`config.mk`:
```
export PLATFORM = ihp-sg13g2
export DESIGN_NAME = interrupt_controller
export DESIGN_NICKNAME = d
export VERILOG_FILES = /design/src/rtl/intc_pkg.sv /design/src/rtl/irq_sync_edge.sv /design/src/rtl/interrupt_controller.sv
export SDC_FILE = /design/constraint.sdc
export NUM_CORES = 1
export LEC_CHECK = 0
export BUFFER_PORTS_ARGS = -buffer_cell sg13g2_buf_1
export CORE_MARGIN = 18
export CORE_UTILIZATION = 50
export CTS_BUF_LIST = sg13g2_buf_8
export DETAILED_ROUTE_END_ITERATION = 6
export PLACE_DENSITY = 0.84
export SYNTH_ARGS = -nofsm -noshare
export SYNTH_HDL_FRONTEND = slang
export SYNTH_SLANG_ARGS = --single-unit
```
`constraint.sdc`:
```
create_clock -name Clk -period 1.2 [get_ports Clk]
set_input_delay 0.12 -clock Clk [delete_from_list [all_inputs] [get_ports Clk]]
set_output_delay 0.12 -clock Clk [all_outputs]
set_load 0.02 [all_outputs]
```
`src/rtl/intc_pkg.sv`:
```
// -----------------------------------------------------------------------------
// intc_pkg
// Shared definitions for the interrupt controller:
//   NUM_IRQ_DEF   default number of external request lines
//   intc_state_t  issue FSM states (IDLE, ASSERT, SERVICE)
//   VEC_W()       width of the vector index: clog2(n), never less than 1
// -----------------------------------------------------------------------------
package intc_pkg;

   localparam int NUM_IRQ_DEF = 4;

   typedef enum logic [1:0] {
      IDLE    = 2'd0,
      ASSERT  = 2'd1,
      SERVICE = 2'd2
   } intc_state_t;

   function automatic int VEC_W(input int n);
      return (n <= 1) ? 1 : $clog2(n);
   endfunction

endpackage

```
`src/rtl/irq_sync_edge.sv`:
```
// -----------------------------------------------------------------------------
// irq_sync_edge
// One external interrupt line: 2-FF synchroniser followed by a rising-edge
// detector.
// Ports:
//   Clk   in  clock
//   Rst   in  asynchronous active-low reset
//   Arm   in  1 = edge detection enabled; 0 = arming, prev follows the input
//   Async in  raw asynchronous request line
//   Rise  out one-cycle pulse on a synchronised rising edge
// -----------------------------------------------------------------------------
module irq_sync_edge (
   input  logic Clk,
   input  logic Rst,
   input  logic Arm,
   input  logic Async,
   output logic Rise
);

   logic sync1_reg;
   logic sync2_reg;
   logic prev_reg;

   always_ff @(posedge Clk or negedge Rst) begin
      if (!Rst) begin
         sync1_reg <= 1'b0;
         sync2_reg <= 1'b0;
         prev_reg  <= 1'b0;
      end else begin
         sync1_reg <= Async;
         sync2_reg <= sync1_reg;
         // While arming, prev is preloaded with the value sync2 is about to
         // take, so a line held high through reset is already "seen" by the
         // time detection is enabled and never produces an edge.
         prev_reg  <= Arm ? sync2_reg : sync1_reg;
      end
   end

   assign Rise = Arm & sync2_reg & ~prev_reg;

endmodule

```
`src/rtl/interrupt_controller.sv`:
```
// -----------------------------------------------------------------------------
// interrupt_controller
// Synchronises NUM_IRQ asynchronous request lines, latches their rising edges
// as pending, applies a software mask and fixed lowest-index-first priority,
// and issues one interrupt at a time to the processor.
// Ports:
//   Clk      in  clock
//   Rst      in  asynchronous active-low reset
//   IrqIn    in  [NUM_IRQ]  asynchronous requests, rising-edge sensitive
//   MaskWe   in  mask write enable
//   MaskIn   in  [NUM_IRQ]  new mask value (1 = line disabled)
//   IntRet   in  one-cycle pulse: processor retired its RTI
//   Int      out interrupt request, high HOLD_CYCLES cycles per issue
//   IntVec   out [VW]  index of the line being serviced
//   Busy     out high from issue until IntRet
//   Pending  out [NUM_IRQ] pending register (status)
// -----------------------------------------------------------------------------
module interrupt_controller
   import intc_pkg::*;
#(
   parameter int                   NUM_IRQ     = NUM_IRQ_DEF,
   parameter int                   HOLD_CYCLES = 2,
   parameter logic [NUM_IRQ-1:0]   MASK_RST    = '0,
   localparam int                  VW          = VEC_W(NUM_IRQ)
) (
   input  logic               Clk,
   input  logic               Rst,
   input  logic [NUM_IRQ-1:0] IrqIn,
   input  logic               MaskWe,
   input  logic [NUM_IRQ-1:0] MaskIn,
   input  logic               IntRet,
   output logic               Int,
   output logic [VW-1:0]      IntVec,
   output logic               Busy,
   output logic [NUM_IRQ-1:0] Pending
);

   localparam logic [3:0] HOLD_LOAD = 4'(HOLD_CYCLES - 1);

   intc_state_t        state_reg;
   logic               int_reg;
   logic [VW-1:0]      vec_reg;
   logic               busy_reg;
   logic [3:0]         hold_cnt_reg;
   logic [NUM_IRQ-1:0] pending_reg;
   logic [NUM_IRQ-1:0] pending_next;
   logic [NUM_IRQ-1:0] mask_reg;
   logic [1:0]         arm_cnt_reg;
   logic               arm;

   logic [NUM_IRQ-1:0] rise;
   logic [NUM_IRQ-1:0] eligible;
   logic [VW-1:0]      winner;
   logic               issue;
   logic [NUM_IRQ-1:0] clr;

   // Edge detection stays off for the first two cycles after reset release.
   always_ff @(posedge Clk or negedge Rst) begin
      if (!Rst) begin
         arm_cnt_reg <= 2'd2;
      end else if (arm_cnt_reg != 2'd0) begin
         arm_cnt_reg <= arm_cnt_reg - 2'd1;
      end
   end

   assign arm = (arm_cnt_reg == 2'd0);

   genvar gi;
   generate
      for (gi = 0; gi < NUM_IRQ; gi++) begin : g_line
         irq_sync_edge u_sync (
            .Clk   (Clk),
            .Rst   (Rst),
            .Arm   (arm),
            .Async (IrqIn[gi]),
            .Rise  (rise[gi])
         );
      end
   endgenerate

   // Selection uses the registered mask, so a mask written this cycle only
   // affects selection from the next cycle on.
   assign eligible = pending_reg & ~mask_reg;
   assign issue    = (state_reg == IDLE) && (eligible != '0);

   // Fixed priority: scan downwards so the lowest set index is written last.
   always_comb begin
      winner = '0;
      for (int i = NUM_IRQ - 1; i >= 0; i--) begin
         if (eligible[i]) begin
            winner = VW'(i);
         end
      end
   end

   assign clr = issue ? (NUM_IRQ'(1) << winner) : '0;

   // A new edge in the same cycle as the clear keeps the line pending.
   assign pending_next = (pending_reg & ~clr) | rise;

   always_ff @(posedge Clk or negedge Rst) begin
      if (!Rst) begin
         state_reg    <= IDLE;
         int_reg      <= 1'b0;
         vec_reg      <= '0;
         busy_reg     <= 1'b0;
         hold_cnt_reg <= 4'd0;
         pending_reg  <= '0;
         mask_reg     <= MASK_RST;
      end else begin
         pending_reg <= pending_next;
         if (MaskWe) begin
            mask_reg <= MaskIn;
         end
         case (state_reg)
            IDLE: begin
               if (issue) begin
                  state_reg    <= ASSERT;
                  int_reg      <= 1'b1;
                  vec_reg      <= winner;
                  busy_reg     <= 1'b1;
                  hold_cnt_reg <= HOLD_LOAD;
               end
            end
            ASSERT: begin
               if (hold_cnt_reg == 4'd0) begin
                  state_reg <= SERVICE;
                  int_reg   <= 1'b0;
               end else begin
                  hold_cnt_reg <= hold_cnt_reg - 4'd1;
               end
            end
            SERVICE: begin
               if (IntRet) begin
                  state_reg <= IDLE;
                  busy_reg  <= 1'b0;
               end
            end
            default: begin
               state_reg <= IDLE;
               int_reg   <= 1'b0;
            end
         endcase
      end
   end

   assign Int     = int_reg;
   assign IntVec  = vec_reg;
   assign Busy    = busy_reg;
   assign Pending = pending_reg;

endmodule
```
==> PnR_summary.wiki, run 1 <==
{| class="wikitable"
! Metric !! Value
|-
| Post-synth design cell area || 2370 um^2
|-
| Sequential area share after synthesis || 66.2%
|-
| Placed cell count || 132
|-
| Data arrival time of the critical path || 1000 ps
|-
| Cell leakage power || 121 nW
|-
| Initial antenna violation count || 0
|-
| Primary flip-flop cell chosen by synthesis mapping || sg13g2_dfrbpq_1
|-
| PD cells || 1160 nW/um^2
|-
| Number of global-route vias before repair || 891
|-
| Max-cap viol count || 0
|-
| Global Route Metal2 Usage || 14.0%
|-
| Fin cells || 141
|-
| Main combinational cell family by area after synthesis || simple AND/OR/NAND/NOR gates
|-
| Area added between synthesis and finish || 15.7%
|-
| Drt first-iter violations || 52
|-
| Clock transition at the registers of the reported paths || 20 ps
|-
| Synthesized Nets || 121
|-
| Total number of nets in the final design || 155
|-
| Simple-gate share of the synthesized area || 15.8%
|-
| Largest area contributor in the synthesized netlist || sg13g2_dfrbpq_1
|-
| Avg WL per Cell || 25.5 um
|-
| Most frequent cells after synthesis || sg13g2_dfrbpq_1 (32), sg13g2_o21ai_1 (17), sg13g2_nand2b_1 (13)
|-
| Vertical die dimension || 105 um
|-
| Synth top area cells || sg13g2_dfrbpq_1 (66%), sg13g2_o21ai_1 (6.5%), sg13g2_mux2_1 (5.4%), sg13g2_nand2b_1 (5.0%), sg13g2_a21oi_1 (2.3%)
|-
| Tap Count || 0
|-
| Share of the clock period used by the worst path || 80.4%
|-
| N_diodes || 0
|-
| Root buffer selected by CTS || sg13g2_buf_8
|-
| Run status || finished clean
|-
| Worst path slowest cell || sg13g2_nand4_1
|-
| Remaining DRCs || 0
|-
| Crit path capture type || flip-flop
|-
| Core footprint || 4380 um^2
|-
| Total clock sinks || 32
|-
| Number of placed I/O pins || 20
|-
| Vias per cell || 6.23
|-
| Compound-cell area share of the yosys netlist || 9.80%
|-
| Fmax achieved || 1040 MHz
|-
| Area share of the leading cell type in the synthesized netlist || 66.2%
|-
| Port Buffer Count || 19
|-
| Setup crit start kind || flip-flop
|-
| FF+latch count, synth || 32
|-
| Final core utilization || 62.6%
|-
| Layer with the highest usage after global routing || Metal2
|-
| # fillers || 213
|-
| Final number of setup-violating endpoints || 0
|-
| Worst slew margin relative to its limit || 88.8%
|-
| Worst VDD drop || 10400 uV
|-
| Cts hold-fix bufs || 0
|-
| Metal3 track demand over resource in global routing || 7.31%
|-
| Cell breakdown of the critical path || nand2b_2 -> nand4_1 -> and2_1 -> o21ai_1
|-
| Post-synthesis instance total || 109
|-
| Setup TNS || 0 ps
|-
| Routability congestion estimate from global placement || 0.459
|-
| Detailed Place HPWL || 2700 um
|-
| Number of max-fanout violations in the final report || 0
|-
| Xor and xnor fraction of the mapped netlist area || 0%
|-
| Synthesis warning total || 1
|-
| Mapped Avg Cell Area || 21.7 um^2
|-
| Hold crit path type || in2reg
|-
| Worst-margin pin slew || 280 ps
|-
| Number of rows created at floorplan || 17
|-
| Starting density of the core || 54.1%
|-
| Skew-Pair Late Insertion Delay || 160 ps
|-
| Count of endpoints failing hold in the final timing report || 0
|-
| Full die area || 11000 um^2
|-
| Total power draw || 3.19 mW
|-
| H-Tree Depth || 3
|-
| Fraction of final layout cells with drive strength greater than 1 || 11.3%
|-
| Critical setup path kind || reg2reg
|-
| Unrepaired setup endpoints after global routing || false
|-
| GR Overflow Total || 0
|-
| Metal4 Use GR || 0%
|-
| Post-Route Skew || 2.10 ps
|-
| Post-cts gate resize count || 0
|-
| Data required, critical path || 1230 ps
|-
| Min cycle time layout || 964 ps
|-
| Total wirelength of the detailed-routed design || 3590 um
|-
| Post-CTS setup buffer count || 0
|-
| Highest net fanout along the worst path || 5
|-
| All-Layer GR Usage || 5.11%
|-
| CTS tree || built
|-
| Number of pins exceeding their max-slew limit in the final report || 0
|-
| Number of nets with antenna violations after detailed routing || 0
|-
| Post-synthesis mux area share || 6.20%
|-
| Via count of the routed design || 878
|-
| Pin count of the biggest net entering global routing || 9
|-
| Most numerous cell in the Yosys netlist || sg13g2_dfrbpq_1
|-
| Wire length of the first global-routing pass || 5780 um
|-
| Horizontal die dimension || 105 um
|-
| Number of clock buffers inserted by TritonCTS || 9
|-
| Distinct cell type count of the synthesized netlist || 24
|-
| Number of buffers on the longest clock path || 2
|-
| Drt pass-1 iters || 4
|-
| Longest individual stage delay on the worst path || 250 ps
|}
final timing paths:
path | startpoint | end | slack [ps] | cells after the start
setup / recovery | mask_reg[2] | hold_cnt_reg[2] | 240 | 4
hold / removal | IrqIn[2] | g_line[2].u_sync.sync1_reg | 40 | 1
setup reg to reg | mask_reg[2] | hold_cnt_reg[2] | 240 | 4
hold reg to reg | g_line[0].u_sync.sync1_reg | g_line[0].u_sync.sync2_reg | 200 | 0
max in group asynchronous | Rst | hold_cnt_reg[2] | 700 | 2
min in group asynchronous | Rst | g_line[1].u_sync.sync1_reg | 210 | 1
power by group:
group	switching [mW]	internal [mW]	total, mW
registers	0.114	1.68	1.79
logic	0.349	0.226	0.575
clock network	0.269	0.548	0.817
total	0.732	2.45	3.19
worst max-delay path: cells and delay by family, from the launching register on:
kind / cells / cell delay, ps
AOI/OAI and AO/OA: 1 / 90
DFF: 1 / 200
and+or+nand+nor: 3 / 550
area by class of cell:
cell class              count  area, um^2  share of cell area (%)
clock buffers               9         212                    7.74
repair buffers             25         181                    6.62
inverters                   5        27.2                   0.993
flip-flops and latches     32        1570                    57.2
multi-input cells          70         753                    27.5
stage by stage:
| step | hold slack, ps | worst slack [ps] | instance area (um^2) |
|---|---|---|---|
| floorplan | 152 | 371 | 2370 |
| global placement | 195 | 308 | 2530 |
| detailed placement | 199 | 266 | 2530 |
| CTS | 29.4 | 247 | 2740 |
| global route | 25.2 | 137 | 2740 |
| finish | 37.3 | 236 | 2740 |
layer usage:
| metal | wire length (um) | share of wire (%) | vias up |
|---|---|---|---|
| Metal2 | 2180 | 61 | 397 |
| Metal3 | 1370 | 38 | 12 |
| Metal4 | 48 | 1.3 | 0 |
| Metal1 | - | - | 469 |
| Metal5 | 0 | 0 | - |
logic make-up after synthesis:
logic type | after synthesis
compound gates | 25
buf+inv | 7
flops | 32
mux | 8
simple gates | 37
layout by cell type (no fill, tap or decap):
cell	count
sg13g2_dfrbpq_1	32
sg13g2_buf_1	25
sg13g2_o21ai_1	17
sg13g2_nand2b_1	13
sg13g2_buf_8	9
sg13g2_mux2_1	7
sg13g2_a21oi_1	6
sg13g2_inv_1	5
sg13g2_nor3_1	4
sg13g2_nand2b_2	3
sg13g2_nor2b_1	3
sg13g2_nand3_1	2
sg13g2_nand2_1	2
sg13g2_nor2_1	2
sg13g2_and2_1	2
sg13g2_nor2_2	1
sg13g2_nand4_1	1
sg13g2_nor4_2	1
sg13g2_a22oi_1	1
sg13g2_mux2_2	1
sg13g2_a21o_1	1
sg13g2_nor4_1	1
sg13g2_nor3_2	1
sg13g2_nand3b_1	1
Note: power is estimated with default switching activity, not from simulation.
==> run 2, diff against run 1 <==
Clock period 1.2 ns to 0.9 ns, I/O delays scaled along.
==> PnR_summary.wiki, run 2 (synthesis gave the netlist of run 1 again) <==
{| class="wikitable"
! Metric !! Value
|-
| Number of nets with antenna violations after detailed routing || 0 (unchanged)
|-
| Setup crit start kind || flip-flop (unchanged)
|-
| Vias per cell || 6.51 (was 6.23)
|-
| N_diodes || 0 (unchanged)
|-
| Worst slew margin relative to its limit || 91.5% (was 88.8%)
|-
| Total clock sinks || 32 (unchanged)
|-
| Hold crit path type || in2reg (unchanged)
|-
| Total power draw || 4.39 mW (was 3.19 mW)
|-
| All-Layer GR Usage || 5.24% (was 5.11%)
|-
| Root buffer selected by CTS || sg13g2_buf_8 (unchanged)
|-
| CTS tree || built (unchanged)
|-
| Number of buffers on the longest clock path || 2 (unchanged)
|-
| Longest individual stage delay on the worst path || 200 ps (was 250 ps)
|-
| Max-cap viol count || 0 (unchanged)
|-
| Worst-margin pin slew || 213 ps (was 280 ps)
|-
| Slack of the critical path || -33.2 ps (was 236 ps)
|-
| Final number of setup-violating endpoints || 3 (was 0)
|-
| Pin count of the biggest net entering global routing || 9 (unchanged)
|-
| Fraction of final layout cells with drive strength greater than 1 || 16.2% (was 11.3%)
|-
| Critical setup path kind || reg2reg (unchanged)
|-
| GR Overflow Total || 0 (unchanged)
|-
| Avg WL per Cell || 24.8 um (was 25.5 um)
|-
| Sequential share of power || 55.1% (was 56.3%)
|-
| Total wirelength of the detailed-routed design || 3810 um (was 3590 um)
|-
| Setup TNS || -73.4 ps (was 0 ps)
|-
| Cell breakdown of the critical path || nand2b_2 -> nand4_1 -> buf_2 -> o21ai_1 -> a21oi_1 (was nand2b_2 -> nand4_1 -> and2_1 -> o21ai_1)
|-
| Wire length of the first global-routing pass || 6060 um (was 5780 um)
|-
| PD cells || 1520 nW/um^2 (was 1160 nW/um^2)
|-
| Skew-Pair Late Insertion Delay || 160 ps (about the same)
|-
| Share of the clock period used by the worst path || 104% (was 80.4%)
|-
| Highest net fanout along the worst path || 4 (was 5)
|-
| Placed cell count || 136 (was 132)
|-
| Remaining DRCs || 0 (unchanged)
|-
| Commonest cells after routing, fill and taps aside || sg13g2_buf_1 (33), sg13g2_dfrbpq_1 (29), sg13g2_o21ai_1 (17) (was sg13g2_dfrbpq_1 (32), sg13g2_buf_1 (25), sg13g2_o21ai_1 (17))
|-
| Number of placed I/O pins || 20 (unchanged)
|-
| Crit path capture type || flip-flop (unchanged)
|-
| Port Buffer Count || 19 (unchanged)
|-
| Worst path slowest cell || sg13g2_dfrbpq_1 (was sg13g2_nand4_1)
|-
| Placed cell areas || 2580 um^2 (was 2530 um^2)
|-
| H-Tree Depth || 3 (unchanged)
|-
| Starting density of the core || 54.1% (unchanged)
|-
| Number of rows created at floorplan || 17 (unchanged)
|-
| Horizontal die dimension || 105 um (unchanged)
|-
| Commonest non-fill, non-tap cell in the layout || sg13g2_buf_1 (was sg13g2_dfrbpq_1)
|-
| Clock transition at the registers of the reported paths || 20 ps (about the same)
|-
| Vertical die dimension || 105 um (unchanged)
|-
| Core footprint || 4380 um^2 (unchanged)
|-
| Fmax achieved || 1070 MHz (was 1040 MHz)
|-
| Post-Route Skew || 2.31 ps (was 2.10 ps)
|-
| Fin cells || 154 (was 141)
|-
| Initial antenna violation count || 0 (unchanged)
|-
| Number of clock buffers inserted by TritonCTS || 9 (unchanged)
|-
| Via count of the routed design || 1003 (was 878)
|-
| Number of max-fanout violations in the final report || 0 (unchanged)
|-
| Psw || 1.05 mW (was 0.732 mW)
|-
| Cell leakage power || 117 nW (was 121 nW)
|-
| Finished layout cell area || 2880 um^2 (was 2740 um^2)
|-
| Number of pins exceeding their max-slew limit in the final report || 0 (unchanged)
|-
| Data arrival time of the critical path || 970 ps (was 1000 ps)
|-
| Net switching share of the total power || 23.9% (was 23.0%)
|-
| Worst VDD drop || 11000 uV (was 10400 uV)
|-
| Detailed Place HPWL || 2580 um (was 2700 um)
|-
| Run status || complete, but fails checks (was finished clean)
|-
| Area added between synthesis and finish || 21.7% (was 15.7%)
|-
| Data required, critical path || 930 ps (was 1230 ps)
|-
| Total number of nets in the final design || 168 (was 155)
|-
| Failing checks || negative setup slack
|-
| # fillers || 189 (was 213)
|-
| Min cycle time layout || 933 ps (was 964 ps)
|-
| Pint || 3.34 mW (was 2.45 mW)
|-
| Full die area || 11000 um^2 (unchanged)
|-
| Drt pass-1 iters || 4 (unchanged)
|-
| Tap Count || 0 (unchanged)
|-
| Count of endpoints failing hold in the final timing report || 0 (unchanged)
|-
| Number of global-route vias before repair || 1025 (was 891)
|-
| Routability congestion estimate from global placement || 0.459 (about the same)
|-
| Share of power burned in combinational logic || 19.8% (was 18.0%)
|-
| Share of total power in the clock network || 25.1% (was 25.6%)
|-
| Drt first-iter violations || 95 (was 52)
|}
run 2: cell types whose count changed in the layout (fill, tap and decap cells not counted), sizes merged:
cell / before / now
buf: 34 / 46
dlygate4sd3: 0 / 1
run 2: worst max-delay path, delay by kind of cell (launching register included):
kind / cells / cell delay, ps
AO/OA/AOI/OAI: 2 / 170
flip-flops: 1 / 200
AND/OR/NAND/NOR: 2 / 290
buffers and inverters: 1 / 150
run 2: cell type report:
type / count / area, um^2 / area share [%]
Sequential cell: 32 / 1570 / 54.5
Inverter: 5 / 27.2 / 0.943
Multi-Input combinational cell: 70 / 766 / 26.5
Clock buffer: 9 / 212 / 7.36
Timing Repair Buffer: 38 / 307 / 10.6
run 2: metal layers:
| metal | vias to the layer above | wire length (um) | track usage, % |
|---|---|---|---|
| Metal1 | 497 | - | - |
| Metal2 | 464 | 2100 | 13.8 |
| Metal3 | 42 | 1520 | 7.77 |
| Metal4 | 0 | 194 | 0.223 |
| Metal5 | - | 0 | 0 |
run 2: worst paths after layout:
| kind | start | to | slack, ps | depth (start not counted) |
|---|---|---|---|---|
| setup / recovery | mask_reg[2] | state_reg[0] | -30 | 5 |
| hold / removal | IrqIn[1] | g_line[1].u_sync.sync1_reg | 8 | 1 |
| setup reg to reg | mask_reg[2] | state_reg[0] | -30 | 5 |
| hold reg to reg | g_line[2].u_sync.sync1_reg | g_line[2].u_sync.sync2_reg | 200 | 0 |
| max in group asynchronous | Rst | mask_reg[1] | 440 | 3 |
| min in group asynchronous | Rst | arm_cnt_reg[1] | 170 | 1 |
run 2: power by group through the flow:
stage          Combinational (mW)  Sequential, mW  Clock (mW)
6_report                    0.871            2.42        1.10
5_1_grt                     0.960            2.44        1.18
4_1_cts                     0.782            2.40        1.12
3_5_place_dp                0.767            2.41           0
3_3_place_gp                0.738            2.39           0
2_1_floorplan               0.471            2.45           0
run 2: per-stage QoR:
stage                     utilization [%]  worst slack [ps]  hold slack (ps)
after floorplan                         -              71.3              122
after global placement               58.9              74.8              174
after detailed placement             58.9              42.8              175
after CTS                            64.1              15.8             3.19
after global routing                 65.9             -38.7            0.252
final                                65.9             -33.2             8.04
run 2: repair_timing:
action,4_1_cts,5_1_grt
endpoints found under the hold margin,1,0
endpoints found under the setup margin,0,7
hold buffers,1,0
setup buffers,0,8
resized for setup,0,6
==> run 3, diff against run 2 <==
Settings changed: SYNTH_HIERARCHICAL from default to 1.
==> PnR_summary.wiki, run 3 <==
{| class="wikitable"
! Metric !! Value
|-
| Worst-margin pin slew || 238 ps (was 213 ps)
|-
| Worst hold slack || 11.6 ps (was 8.04 ps)
|-
| Most frequent cells after synthesis || sg13g2_dfrbpq_1 (32), sg13g2_o21ai_1 (17), sg13g2_nand2b_1 (12) (was sg13g2_dfrbpq_1 (32), sg13g2_o21ai_1 (17), sg13g2_nand2b_1 (13))
|-
| N_diodes || 0 (unchanged)
|-
| PD cells || 1480 nW/um^2 (was 1520 nW/um^2)
|-
| Largest area contributor in the synthesized netlist || sg13g2_dfrbpq_1 (unchanged)
|-
| Fmax achieved || 1110 MHz (was 1070 MHz)
|-
| Via count of the routed design || 1010 (was 1003)
|-
| Routability congestion estimate from global placement || 0.475 (was 0.459)
|-
| Synth top area cells || sg13g2_dfrbpq_1 (66%), sg13g2_o21ai_1 (6.4%), sg13g2_nand2b_1 (4.6%), sg13g2_nor2_2 (2.3%), sg13g2_mux2_1 (2.3%) (was sg13g2_dfrbpq_1 (66%), sg13g2_o21ai_1 (6.5%), sg13g2_mux2_1 (5.4%), sg13g2_nand2b_1 (5.0%), sg13g2_a21oi_1 (2.3%))
|-
| Distinct cell type count of the synthesized netlist || 25 (was 24)
|-
| Min cycle time layout || 898 ps (was 933 ps)
|-
| Data required, critical path || 940 ps (was 930 ps)
|-
| Share of total power in the clock network || 24.9% (was 25.1%)
|-
| Total wirelength of the detailed-routed design || 4020 um (was 3810 um)
|-
| Max-cap viol count || 0 (unchanged)
|-
| Area added between synthesis and finish || 25.3% (was 21.7%)
|-
| Setup slack, reg-to-reg || 2 ps (was -30 ps)
|-
| Post-synthesis mux area share || 3.11% (was 6.20%)
|-
| Placed cell areas || 2610 um^2 (was 2580 um^2)
|-
| Starting density of the core || 51.2% (was 54.1%)
|-
| H-Tree Depth || 3 (unchanged)
|-
| Remaining DRCs || 0 (unchanged)
|-
| All-Layer GR Usage || 5.34% (was 5.24%)
|-
| Hold crit path type || in2reg (unchanged)
|-
| Fraction of final layout cells with drive strength greater than 1 || 20.5% (was 16.2%)
|-
| Worst slew margin relative to its limit || 90.5% (was 91.5%)
|-
| Psw || 1.05 mW (about the same)
|-
| Pin count of the biggest net entering global routing || 9 (unchanged)
|-
| Vertical die dimension || 105 um (about the same)
|-
| Total clock sinks || 32 (unchanged)
|-
| Number of clock buffers inserted by TritonCTS || 9 (unchanged)
|-
| Worst VDD drop || 10300 uV (was 11000 uV)
|-
| Net switching share of the total power || 23.7% (was 23.9%)
|-
| Compound-cell area share of the yosys netlist || 9.48% (was 9.80%)
|-
| Sequential share of power || 53.5% (was 55.1%)
|-
| Sequential area share after synthesis || 65.6% (was 66.2%)
|-
| Full die area || 11100 um^2 (was 11000 um^2)
|-
| Commonest non-fill, non-tap cell in the layout || sg13g2_buf_1 (unchanged)
|-
| GR Overflow Total || 0 (unchanged)
|-
| Run status || finished clean (was complete, but fails checks)
|-
| Number of rows created at floorplan || 18 (was 17)
|-
| FF+latch count, synth || 32 (unchanged)
|-
| Highest net fanout along the worst path || 4 (unchanged)
|-
| Post-Route Skew || 3.78 ps (was 2.31 ps)
|-
| CTS tree || built (unchanged)
|-
| Synthesis warning total || 7 (was 1)
|-
| Number of buffers on the longest clock path || 2 (unchanged)
|-
| Drt pass-1 iters || 4 (unchanged)
|-
| Count of endpoints failing hold in the final timing report || 0 (unchanged)
|-
| Skew-Pair Late Insertion Delay || 170 ps (was 160 ps)
|-
| Initial antenna violation count || 0 (unchanged)
|-
| Total number of nets in the final design || 185 (was 168)
|-
| Number of pins exceeding their max-slew limit in the final report || 0 (unchanged)
|-
| Port Buffer Count || 19 (unchanged)
|-
| Unrepaired setup endpoints after global routing || true
|-
| Logic depth of the worst register-to-register path || 7 (was 5)
|-
| Xor and xnor fraction of the mapped netlist area || 0% (unchanged)
|-
| Setup TNS || 0 ps (was -73.4 ps)
|-
| Drt first-iter violations || 58 (was 95)
|-
| Final core utilization || 64.2% (was 65.9%)
|-
| Commonest cells after routing, fill and taps aside || sg13g2_buf_1 (41), sg13g2_dfrbpq_1 (29), sg13g2_o21ai_1 (17) (was sg13g2_buf_1 (33), sg13g2_dfrbpq_1 (29), sg13g2_o21ai_1 (17))
|-
| Pint || 3.39 mW (was 3.34 mW)
|-
| Number of max-fanout violations in the final report || 0 (unchanged)
|-
| Primary flip-flop cell chosen by synthesis mapping || sg13g2_dfrbpq_1 (unchanged)
|-
| Setup crit start kind || flip-flop (unchanged)
|-
| Number of global-route vias before repair || 1009 (was 1025)
|-
| Vias per cell || 5.91 (was 6.51)
|-
| Area share of the leading cell type in the synthesized netlist || 65.6% (was 66.2%)
|-
| Most numerous cell in the Yosys netlist || sg13g2_dfrbpq_1 (unchanged)
|-
| Root buffer selected by CTS || sg13g2_buf_8 (unchanged)
|-
| Horizontal die dimension || 105 um (about the same)
|-
| Startpoint of the most critical register-to-register path || mask_reg[2] (unchanged)
|-
| Wire length of the first global-routing pass || 6120 um (was 6060 um)
|-
| Share of the clock period used by the worst path || 99.7% (was 104%)
|-
| Main combinational cell family by area after synthesis || simple AND/OR/NAND/NOR gates (unchanged)
|-
| Tap Count || 0 (unchanged)
|-
| Simple-gate share of the synthesized area || 19.3% (was 15.8%)
|-
| Critical setup path kind || reg2reg (unchanged)
|-
| Core footprint || 4670 um^2 (was 4380 um^2)
|-
| Hold Path Sink || g_line[2].u_sync/sync1_reg (was g_line[1].u_sync.sync1_reg)
|-
| Share of power burned in combinational logic || 21.6% (was 19.8%)
|-
| Post-synth design cell area || 2390 um^2 (was 2370 um^2)
|-
| Cell leakage power || 128 nW (was 117 nW)
|-
| Data arrival time of the critical path || 930 ps (was 970 ps)
|-
| Mapped Avg Cell Area || 20.6 um^2 (was 21.7 um^2)
|-
| Number of placed I/O pins || 20 (unchanged)
|-
| Worst min-delay path startpoint || IrqIn[2] (was IrqIn[1])
|-
| Crit path capture type || flip-flop (unchanged)
|-
| Post-synthesis instance total || 116 (was 109)
|-
| Number of nets with antenna violations after detailed routing || 0 (unchanged)
|-
| Synthesized Nets || 128 (was 121)
|-
| Final number of setup-violating endpoints || 0 (was 3)
|-
| Finished layout cell area || 3000 um^2 (was 2880 um^2)
|-
| Clock transition at the registers of the reported paths || 30 ps (was 20 ps)
|-
| RR Endpoint || IntVec[0] (was state_reg[0])
|-
| Avg WL per Cell || 23.5 um (was 24.8 um)
|-
| Cell count of the worst hold path || 1 (unchanged)
|-
| Detailed Place HPWL || 2730 um (was 2580 um)
|}
==> run 3: cell types whose count changed after synthesis, sizes merged, moves of 2 or more <==
cell / previous run / this run
nor3: 5 / 3
inv: 5 / 7
mux2: 8 / 4
nor2: 3 / 9
nand2b: 16 / 14
a21oi: 6 / 4
nand2: 2 / 8
==> run 3: how the worst max path moves through the flow <==
stage | start | end | depth (start not counted)
floorplan | Pending[3] | Int | 4
global placement | mask_reg[2] | hold_cnt_reg[0] | 5
detailed placement | mask_reg[0] | hold_cnt_reg[0] | 5
CTS | mask_reg[0] | hold_cnt_reg[0] | 5
global route | mask_reg[2] | IntVec[0] | 7
finish | mask_reg[2] | IntVec[0] | 7
==> run 3: final cells by class <==
class	instances	area, um^2
flip-flops and latches	32	1570
clock buffers	9	212
multi-input cells	76	787
fillers	218	1670
inverters	7	45.4
repair buffers	47	379
==> run 3: kinds of logic after synthesis <==
| kind of cell | Yosys count |
|---|---|
| AO/OA/AOI/OAI | 24 |
| buffers and inverters | 8 |
| flip-flops | 32 |
| multiplexers | 4 |
| AND/OR/NAND/NOR | 48 |
==> run 3: through the flow <==
stage                     power [mW]  setup slack [ps]  cells
after floorplan                 2.92              87.4    116
after global placement          3.15              95.8    146
after detailed placement        3.21              54.4    146
after CTS                       4.33              41.4    157
after global routing            4.64             -47.7    171
final                           4.44              2.47    171
==> run 3: worst max-delay path, cell delays in order (launching register included) <==
cell,delay [ps]
sg13g2_dfrbpq_2,180
sg13g2_nand2b_2,130
sg13g2_buf_1,80
sg13g2_buf_1,60
sg13g2_buf_1,60
sg13g2_buf_1,70
sg13g2_o21ai_1,100
sg13g2_a22oi_1,90
==> run 3: metal layers <==
layer   global-route usage (%)  vias up  wire [um]
Metal5                       0        -          0
Metal4                       0        0        140
Metal3                    7.22       27       1500
Metal2                    15.2      455       2380
Metal1                       -      528          -
==> run 3: power by group through the flow <==
stage / Combinational, mW / Sequential, mW / Clock [mW]
2_1_floorplan: 0.473 / 2.45 / 0
3_3_place_gp: 0.789 / 2.36 / 0
3_5_place_dp: 0.832 / 2.38 / 0
4_1_cts: 0.841 / 2.36 / 1.13
5_1_grt: 1.06 / 2.40 / 1.18
6_report: 0.959 / 2.37 / 1.11
==> run 3: timing repair <==
item | 4_1_cts | 5_1_grt
setup buffers | 0 | 13
endpoints found under the setup margin | 0 | 9
gates resized for setup | 0 | 8
hold buffers | 2 | 1
endpoints found under the hold margin | 2 | 1
